## config.mk

```make
export PLATFORM = asap7
export DESIGN_NAME = pwm_mode_gen
export DESIGN_NICKNAME = d
export VERILOG_FILES = /design/src/rtl/pwm_pkg.sv /design/src/rtl/key_debounce.sv /design/src/rtl/pwm_mode_gen.sv
export SDC_FILE = /design/constraint.sdc
export NUM_CORES = 1
export LEC_CHECK = 0
export BUFFER_PORTS_ARGS = -buffer_cell BUFx2_ASAP7_75t_R
export CORE_MARGIN = 1
export CORE_UTILIZATION = 50
export CORNER = TC
export DETAILED_ROUTE_END_ITERATION = 6
export HOLD_SLACK_MARGIN = 3.0
export PLACE_DENSITY_LB_ADDON = 0.1
export SYNTH_ARGS = -nofsm -noshare
export SYNTH_HDL_FRONTEND = slang
export SYNTH_SLANG_ARGS = --single-unit
```

## constraint.sdc

```tcl
# times in ps, capacitances in fF
create_clock -name clk -period 440 [get_ports clk]
set_input_delay 22 -clock clk [delete_from_list [all_inputs] [get_ports clk]]
set_output_delay 22 -clock clk [all_outputs]
set_load 1 [all_outputs]
```

## src/rtl/pwm_pkg.sv

```systemverilog
// Shared types and helpers for the key-selected PWM generator.
package pwm_pkg;

    // Upper bound on mode keys handled by the one-hot decoder.
    localparam int unsigned MAX_MODES = 32;
    localparam int unsigned IDX_W     = 5;

    typedef struct packed {
        logic             valid;
        logic [IDX_W-1:0] idx;
    } onehot_t;

    // Width of a mode index, never less than one bit.
    function automatic int unsigned mode_w(input int unsigned n);
        return (n > 1) ? $clog2(n) : 1;
    endfunction

    function automatic logic popcount_is_one(input logic [MAX_MODES-1:0] vec);
        return (vec != '0) && ((vec & (vec - MAX_MODES'(1))) == '0);
    endfunction

    // Returns {valid, index}; valid only when exactly one bit is set.
    function automatic onehot_t onehot_idx(input logic [MAX_MODES-1:0] vec);
        onehot_t r;
        r.valid = popcount_is_one(vec);
        r.idx   = '0;
        for (int unsigned i = 0; i < MAX_MODES; i++) begin
            if (vec[i]) r.idx = IDX_W'(i);
        end
        return r;
    endfunction

endpackage

```

## src/rtl/key_debounce.sv

```systemverilog
// Key synchroniser and debouncer: strobes once per newly stable pattern.
module key_debounce #(
    parameter int unsigned W          = 2,
    parameter int unsigned DEB_CYC    = 50000,
    parameter bit          ACTIVE_LOW = 1'b1
) (
    input  logic         clk,
    input  logic         rst,
    input  logic [W-1:0] key_i,
    output logic         acc_stb_o,
    output logic [W-1:0] acc_pat_o
);

    localparam int unsigned CW = $clog2(DEB_CYC + 1);

    logic [W-1:0]  sync1_q, sync2_q;
    logic [W-1:0]  prev_q, prev_d;
    logic [W-1:0]  pat;
    logic [CW-1:0] cnt_q, cnt_d, hit;
    logic          armed_q, armed_d, armed_eff, acc;

    // Pattern after synchronisation, 1 = pressed.
    assign pat = ACTIVE_LOW ? ~sync2_q : sync2_q;

    // Count consecutive identical cycles (saturating); accept once per new pattern.
    always_comb begin
        hit       = CW'(1);
        armed_eff = armed_q | (pat != prev_q);
        if (pat == prev_q) begin
            hit = (cnt_q == CW'(DEB_CYC)) ? cnt_q : cnt_q + CW'(1);
        end
        acc     = armed_eff && (hit == CW'(DEB_CYC));
        prev_d  = pat;
        cnt_d   = hit;
        armed_d = armed_eff & ~acc;
    end

    // Synchroniser and stability state.
    always_ff @(posedge clk) begin
        if (rst) begin
            sync1_q <= '0;
            sync2_q <= '0;
            prev_q  <= '0;
            cnt_q   <= '0;
            armed_q <= 1'b0;
        end else begin
            sync1_q <= key_i;
            sync2_q <= sync1_q;
            prev_q  <= prev_d;
            cnt_q   <= cnt_d;
            armed_q <= armed_d;
        end
    end

    assign acc_stb_o = acc;
    assign acc_pat_o = pat;

endmodule

```

## src/rtl/pwm_mode_gen.sv

```systemverilog
// Multi-channel PWM generator with debounced key-selected compare sets.
module pwm_mode_gen
    import pwm_pkg::*;
#(
    parameter int unsigned CNT_W          = 16,
    parameter int unsigned PERIOD         = 626,
    parameter int unsigned NUM_CH         = 2,
    parameter int unsigned NUM_MODES      = 2,
    parameter int unsigned DEB_CYC        = 50000,
    parameter bit          KEY_ACTIVE_LOW = 1'b1
) (
    input  logic                              clk,
    input  logic                              rst,
    input  logic [NUM_MODES-1:0]              key,
    input  logic [NUM_MODES*NUM_CH*CNT_W-1:0] cmp_tab,
    output logic [NUM_MODES-1:0]              led,
    output logic [NUM_CH-1:0]                 pwm,
    output logic                              period_done
);

    localparam int unsigned       MODE_W = mode_w(NUM_MODES);
    localparam logic [CNT_W-1:0]  LAST   = CNT_W'(PERIOD - 1);

    if (PERIOD < 2 || longint'(PERIOD) > (longint'(1) << CNT_W)) begin : g_bad_period
        $error("PERIOD must be in 2..2**CNT_W");
    end
    if (NUM_MODES > MAX_MODES) begin : g_bad_modes
        $error("NUM_MODES exceeds MAX_MODES");
    end

    logic                 acc_stb;
    logic [NUM_MODES-1:0] acc_pat;
    onehot_t              oh;
    logic                 req;
    logic [MODE_W-1:0]    req_mode;

    logic [CNT_W-1:0]     tab [NUM_MODES][NUM_CH];

    logic                 mode_valid_q, mode_valid_d;
    logic [MODE_W-1:0]    mode_q, mode_d;
    logic                 pending_q, pending_d;
    logic [CNT_W-1:0]     cnt_q, cnt_d;
    logic [CNT_W-1:0]     shadow_q [NUM_CH];
    logic [CNT_W-1:0]     shadow_d [NUM_CH];
    logic [NUM_CH-1:0]    pwm_q, pwm_d;
    logic                 pd_q, pd_d;
    logic [NUM_MODES-1:0] led_q, led_d;

    key_debounce #(
        .W          (NUM_MODES),
        .DEB_CYC    (DEB_CYC),
        .ACTIVE_LOW (KEY_ACTIVE_LOW)
    ) u_deb (
        .clk       (clk),
        .rst       (rst),
        .key_i     (key),
        .acc_stb_o (acc_stb),
        .acc_pat_o (acc_pat)
    );

    for (genvar m = 0; m < NUM_MODES; m++) begin : g_mode
        for (genvar c = 0; c < NUM_CH; c++) begin : g_ch
            assign tab[m][c] = cmp_tab[(m*NUM_CH+c)*CNT_W +: CNT_W];
        end
    end

    assign oh       = onehot_idx(MAX_MODES'(acc_pat));
    assign req      = acc_stb & oh.valid;
    assign req_mode = MODE_W'(oh.idx);

    // Mode selection, period counter, boundary shadow reload and compare.
    always_comb begin
        mode_valid_d = mode_valid_q;
        mode_d       = mode_q;
        pending_d    = pending_q;
        cnt_d        = cnt_q;
        shadow_d     = shadow_q;
        if (!mode_valid_q) begin
            cnt_d = '0;
            if (req) begin
                mode_valid_d = 1'b1;
                mode_d       = req_mode;
                for (int unsigned c = 0; c < NUM_CH; c++) shadow_d[c] = tab[req_mode][c];
            end
        end else begin
            if (req && req_mode != mode_q) begin
                mode_d    = req_mode;
                pending_d = 1'b1;
            end
            // A request in the boundary cycle already steers this reload via mode_d.
            if (cnt_q == LAST) begin
                cnt_d     = '0;
                pending_d = 1'b0;
                for (int unsigned c = 0; c < NUM_CH; c++) shadow_d[c] = tab[mode_d][c];
            end else begin
                cnt_d = cnt_q + CNT_W'(1);
            end
        end
        pd_d = mode_valid_d && (cnt_d == LAST);
        for (int unsigned c = 0; c < NUM_CH; c++) begin
            pwm_d[c] = mode_valid_q && (cnt_q >= shadow_q[c]);
        end
        led_d = mode_valid_d ? (NUM_MODES'(1) << mode_d) : '0;
    end

    // State and registered outputs.
    always_ff @(posedge clk) begin
        if (rst) begin
            mode_valid_q <= 1'b0;
            mode_q       <= '0;
            pending_q    <= 1'b0;
            cnt_q        <= '0;
            shadow_q     <= '{default: '0};
            pwm_q        <= '0;
            pd_q         <= 1'b0;
            led_q        <= '0;
        end else begin
            mode_valid_q <= mode_valid_d;
            mode_q       <= mode_d;
            pending_q    <= pending_d;
            cnt_q        <= cnt_d;
            shadow_q     <= shadow_d;
            pwm_q        <= pwm_d;
            pd_q         <= pd_d;
            led_q        <= led_d;
        end
    end

    // A pending switch can only exist while a mode is active.
    always_ff @(posedge clk) begin
        if (!rst) assert (!pending_q || mode_valid_q);
    end

    assign led         = led_q;
    assign pwm         = pwm_q;
    assign period_done = pd_q;

endmodule

```

* After elaboration in Yosys (flattened, before gate mapping)
Cells that the tools add are included.
** Operators by class
- Add/subtract/negate cells :: 3
- Magnitude comparators :: 4
- Equality and inequality tests :: 8
- Shift-type cells :: 1
- Muxes and demuxes :: 20
- Bitwise gates (word level) :: 9
- Reductions and logical operators :: 11
** Operators with widths (number)
- $mux 32 :: 9
- $mux 16 :: 4
- $add 16x1->16 const B :: 2
- $and 2x32->32 :: 1
- $eq 16x10->1 const B :: 2
- $eq 16x16->1 const B :: 2
- $ge 16x16->1 :: 2
- $logic_not 32->1 :: 1
- $mux 1 :: 7
- $logic_and 1x1->1 :: 6
- $ge 2x2->1 const B :: 2
- $not 1->2 :: 2
- $reduce_bool 2->1 :: 2
- $sub 2x1->3 const B :: 1
- $and 1x1->1 :: 2
- $eq 2x2->1 :: 1
- $ne 2x1->1 const B :: 1
- $ne 2x2->1 :: 1
- $not 1->1 :: 2
- $not 2->2 :: 1
- $reduce_and 2->1 :: 1
- $reduce_or 2->1 :: 1
- $shl 1x1->2 const A :: 1
- $ne 1x1->1 :: 1
- $or 1x1->1 :: 1
** Storage, ports and cells
- Register bits after elaboration :: 78
- Input port bits :: 68
- Output and inout bits :: 5
- Word-level logic and storage cells :: 69

* Depth between registers and ports, before layout
- Word-level depth :: 15
- Gate-level depth with buffers :: 13
- Mapped depth without buffers :: 8

* Cells and area by module
A second synthesis with hierarchy kept.
** Unflattened totals
- Cells, all modules :: 513
- Area, all modules :: 65.362 µm²
** Modules (own cells, without submodules)
- pwm_mode_gen :: instances 1, cells each 406, area an instance 50.316 µm², seq. area each 16.038 µm²
- key_debounce :: instances 1, cells each 107, area an instance 15.047 µm², seq. area each 6.707 µm²

* Least setup slack after synthesis
No wires, ideal clock.
- Kind :: flip-flop to flip-flop
- Start :: reg u_deb.cnt_q[2]
- End :: reg shadow_q[24] (netlist name)
- Library setup time :: 14.3 ps
- Arrival :: 417.6 ps
- Data required time :: 425.7 ps
- Setup slack :: 8.2 ps
- Stages on the path, launching flop included :: 12
- Buffers on the path :: 3
- Clock period less this slack :: 431.8 ps
- Cell sequence :: DFFHQNx1 > BUFx6f > OR4x1 > BUFx6f > XNOR2x2 > AND4x1 > AND5x1 > AND5x1 > BUFx2 > OA31x2 > OA31x2 > AND2x4
** On the way
- Cells in the longest elaborated chain, start to end :: 15
- Elaborated cells between the ends (all ways) :: 18
- Classes of those cells :: add/sub (1); eq/ne (2); mux (9); bitwise (2); reduce/logical (4)
** Ends and longest elaborated chain
- start: declaration :: RTL line key_debounce.sv:19 : logic [CW-1:0] cnt_q, cnt_d, hit;
- start signal: assignment :: RTL line key_debounce.sv:50 : cnt_q <= cnt_d;
- $add 16x1->16 or $eq 16x16->1 (tied branches) :: RTL line key_debounce.sv:30 : hit = (cnt_q == CW'(DEB_CYC)) ? cnt_q : cnt_q + CW'(1);
- $mux 16 (*) :: RTL line key_debounce.sv:30
- $mux 16 (*) :: RTL line key_debounce.sv:29 : if (pat == prev_q) begin
- $eq 16x16->1 (*) :: RTL line key_debounce.sv:32 : acc = armed_eff && (hit == CW'(DEB_CYC));
- $logic_and 1x1->1 (*) :: RTL line key_debounce.sv:32
- $and 1x1->1 (*) :: RTL line pwm_mode_gen.sv:68 : assign req = acc_stb & oh.valid;
- $logic_and 1x1->1 :: RTL line pwm_mode_gen.sv:86 : if (req && req_mode != mode_q) begin
- $mux 1 :: RTL line pwm_mode_gen.sv:86
- $mux 1 :: RTL line pwm_mode_gen.sv:78 : if (!mode_valid_q) begin
- $not 1->2 (not written as such) :: RTL line pwm_mode_gen.sv:94 : for (int unsigned c = 0; c < NUM_CH; c++) shadow_d[c] = tab[mode_d][c];
- $mux 32 (3 in series)
- $mux 32 :: RTL line pwm_mode_gen.sv:91 : if (cnt_q == LAST) begin
- $mux 32 :: RTL line pwm_mode_gen.sv:78
- end signal: assignment :: RTL line pwm_mode_gen.sv:122 : shadow_q <= shadow_d;
- end: declaration :: RTL line pwm_mode_gen.sv:43 : logic [CNT_W-1:0] shadow_q [NUM_CH];
Every way passes the cells marked *; elsewhere a longest branch is shown, timed or not. The select of a mux whose other input is x is not followed.
A chain may end at the register's enable or synchronous reset.

* Worst setup path after layout
- Start :: reg u_deb.cnt_q[2]
- End :: reg shadow_q[12] (netlist name)
** On the way
- Cells in the longest elaborated chain, start to end :: 15
- Elaborated cells between the ends (all ways) :: 18
- Classes of those cells :: add/sub (1); eq/ne (2); mux (9); bitwise (2); reduce/logical (4)
** Ends and longest elaborated chain (RTL line)
- $add 16x1->16 or $eq 16x16->1 (tied branches) :: key_debounce.sv:30
- $mux 16 (*) :: key_debounce.sv:30
- $mux 16 (*) :: key_debounce.sv:29
- $eq 16x16->1 (*) :: key_debounce.sv:32
- $logic_and 1x1->1 (*) :: key_debounce.sv:32
- $and 1x1->1 (*) :: pwm_mode_gen.sv:68
- $logic_and 1x1->1 :: pwm_mode_gen.sv:86
- $mux 1 :: pwm_mode_gen.sv:86
- $mux 1 :: pwm_mode_gen.sv:78
- $not 1->2 (not written as such) :: pwm_mode_gen.sv:94
- $mux 32 (not written as such) (3 in series) :: pwm_mode_gen.sv:94
- $mux 32 :: pwm_mode_gen.sv:91
- $mux 32 :: pwm_mode_gen.sv:78
Marks and branches as above.

==> summary.md <==
| Metric | Value |
|---|---|
| Post-synthesis compound-gate area fraction | `35.6%` |
| Most frequent cells in the layout | `BUFx2, DFFHQNx1, INVx1, OA31x2, AO21x1` |
| Core area | `164 sq um` |
| I/O pin count | `73` |
| Via count | `5942` |
| Hold Vio Cnt, Final | `0` |
| # clock sinks | `78` |
| WL final | `1720 um` |
| N_diodes | `0` |
| Fmax | `2340 MHz` |
| Status | `complete, no violations` |
| NumNets Final | `773` |
| Hpwl dp | `1270 um` |
| Sequence of cells on the critical path | `BUFx3, OR5x2, XOR2x2, NAND2x1, AND5x1, AND5x1, BUFx10, OA31x2, OA31x2, AND2x4` |
| Routability cong. | `0.535` |
| CP bufs+invs | `2` |
| Final setup viols | `0` |
| Post-synthesis sequential area ratio | `27.1%` |
| Die X | `14.9 um` |
| CTS H-tree depth | `3` |
| Final core utilization | `57.4%` |
| Crit path max-delay family | `simple AND/OR/NAND/NOR gates` |
| Adder-cell area share of the yosys netlist | `1.41%` |
| Slowest-stage cell, CP | `OR5x2` |
| CP Class | `reg -> reg` |
| RSZ-0062 raised after global routing | `false` |
| Ys flop type | `DFFHQNx1` |
| Routed length on M2 | `678 um` |
| Largest net degree at the start of global routing | `40` |
| Grt ovf | `0` |
| Synth area leaders | `DFFHQNx1, OA31x2, AO221x1` |
| Ys async rst share | `0%` |
| Synthesized Nets | `668` |
| Fin crit share | `97.2%` |
| Peak supply drop | `1430 uV` |
| Worst slew margin | `67.4%` |
| Minimum clock period | `428 ps` |
| Flops & latches, synth | `78` |
| CP Max Fanout | `32` |
| Worst Path Required | `492 ps` |
| PwrDens | `3900 nW/um^2` |
| Wire per inst | `2.15 um` |
| Largest stage delay on the critical path | `63 ps` |
| Leak Pwr | `96.3 nW` |
| Commonest non-fill, non-tap cell in the layout | `BUFx2` |
| Setup ws final | `12.2 ps` |
| P&R area growth vs syn | `12.3%` |
| Clock skew | `4.24 ps` |
| Vias per cell | `7.41` |
| Largest family of logic cells by synthesized area | `compound AO/OA/AOI/OAI gates` |
| Antenna-violating nets left | `0` |
| GRT Util Overall | `9.61%` |
| Number of CTS-inserted buffers | `9` |
| Vias in the first global route | `5766` |
| Hold crit path type | `in -> reg` |
| CTS tree | `done` |
| Cell type with the highest aggregate area in the netlist | `DFFHQNx1` |
| YS warnings | `1` |
| Worst-skew pair later-pin latency | `65 ps` |
| Cells after synthesis | `600` |
| Critical Path Start Type | `flop` |
| Worst-path clk slew | `23 ps` |
| Post-synthesis simple-gate area fraction | `22.0%` |
| First-pass GRT wire length | `2790 um` |
| Cell area after synthesis | `83.8 sq um` |
| Worst slack, placed | `18.0 ps` |
| Post-Place Cells | `749` |
| PortBufs | `72` |
| Max-Cap Viols | `0` |
| Hold WS | `8.14 ps` |
| Worst-case clock buffer depth | `2` |
| M3 WL | `871 um` |
| Fin Setup TNS | `0 ps` |
| Share of layout cells above drive strength 1 | `48.7%` |
| Least-Margin Pin Slew | `104 ps` |
| Drt drc | `0` |
| Initial detailed-routing violation count | `179` |
| Die height | `14.9 um` |
| Total chip power | `0.367 mW` |
| Final instance area | `94.1 sq um` |
| DRT Pass-1 Iters | `4` |
| Row count | `47` |
| Average size of a mapped cell | `0.140 sq um` |
| Final-report max-slew violation count | `0` |
| CTS Root Cell | `BUFx4` |
| Post-CTS setup buffer count | `0` |
| Highest metal used | `M5` |
| Starting density of the core | `51.2%` |
| Netlist cell types | `45` |
| Area of the die | `223 sq um` |
| Critical Path AT | `480 ps` |
| Post-route insts no fill | `802` |
| Xor-xnor portion of the synthesized cell area | `3.06%` |
| Top cell type's share of synthesized area | `27.1%` |
| DR WL M4 | `123 um` |
| CP Capture Type | `flop` |
| Placed inst area | `89.8 sq um` |
-- state kept, by name (all words and copies together) (netlist names) --
| name | flops |
|---|---|
| u_deb.prev_q | 2 |
| u_deb.armed_q | 1 |
| led | 2 |
| mode_valid_q | 1 |
| pwm | 2 |
| u_deb.sync2_q | 2 |
| u_deb.sync1_q | 2 |
| shadow_q | 32 |
| u_deb.cnt_q | 16 |
| period_done | 1 |
| cnt_q | 16 |
| mode_q | 1 |
-- worst reg2reg max path, delay by kind of cell, from the launching register on --
kind,cells,stage delay [ps]
AO/OA/AOI/OAI,2,75
flip-flops,1,57
buffers and inverters,2,64
AND/OR/NAND/NOR,5,187
XOR/XNOR,1,33
-- power by group --
| part | switching [mW] | internal, mW |
|---|---|---|
| registers | 0.000815 | 0.209 |
| logic | 0.0151 | 0.0182 |
| clock network | 0.0696 | 0.0539 |
-- path summary, 6_finish.rpt --
path                                     from                           to  slack (ps)  cells after the start
setup / recovery    u_deb.cnt_q[2]$_SDFF_PP0_    shadow_q[12]$_SDFFE_PP0P_          12                     10
hold reg to reg   u_deb.sync1_q[1]$_SDFF_PP0_  u_deb.sync2_q[1]$_SDFF_PP0_          49                      1
setup reg to reg    u_deb.cnt_q[2]$_SDFF_PP0_    shadow_q[12]$_SDFFE_PP0P_          12                     10
hold / removal                         key[0]  u_deb.sync1_q[0]$_SDFF_PP0_           8                      4
-- final cells by class --
type,instances,area (sq um)
Sequential cell,78,22.7
Fill cell,847,69.7
Clock inverter,1,0.0729
Timing Repair Buffer,150,12.0
Tap cell,94,2.74
Multi-Input combinational cell,395,52.1
Inverter,71,3.11
Clock buffer,13,1.34
-- Yosys cell counts, types with 2 or more instances --
cell type   n
AO221x2     5
NAND3x1     6
AND3x1     27
XOR2x2      6
OA31x2     66
XNOR2x2    10
OR3x1      20
BUFx12f     3
AOI22x1     5
OR4x1       7
BUFx6f      8
NOR2x1     12
NAND2x1    23
OAI21x1     6
AND4x1      7
AND5x1      8
AND4x2      2
AO22x1      7
OR2x2       4
OA21x2     10
BUFx4f      4
DFFHQNx1   78
MAJx2       9
AOI21x1     5
INVx1      71
AND2x4     28
AO222x2     2
BUFx2      25
OR2x4       2
OR5x1       4
AO221x1    32
AO31x2      3
BUFx3      12
NOR3x1      2
BUFx8       3
OA211x2     7
AND2x2     22
AO21x1     42
-- cells by family (layout without fill, tap and decap cells) --
group           Yosys count  after routing
simple gates            177            177
compound gates          193            193
flops                    78             78
fa+ha+maj                 9              9
xor+xnor                 16             16
buf+inv                 127            235
-- layer usage --
layer / vias to the layer above / global-route usage [%]
M3: 299 / 20.1
M6: 0 / 0
M7: - / 0
M5: 0 / 2.47
M1: 2389 / -
M2: 3202 / 20.9
M4: 52 / 3.02
-- repair_timing --
item / in CTS / in global routing
hold buffers: 39 / 0
setup endpoints to repair: 0 / 7
resized for setup: 0 / 1
endpoints found under the hold margin: 42 / 0
No activity file was read; power rests on OpenSTA's default activity.
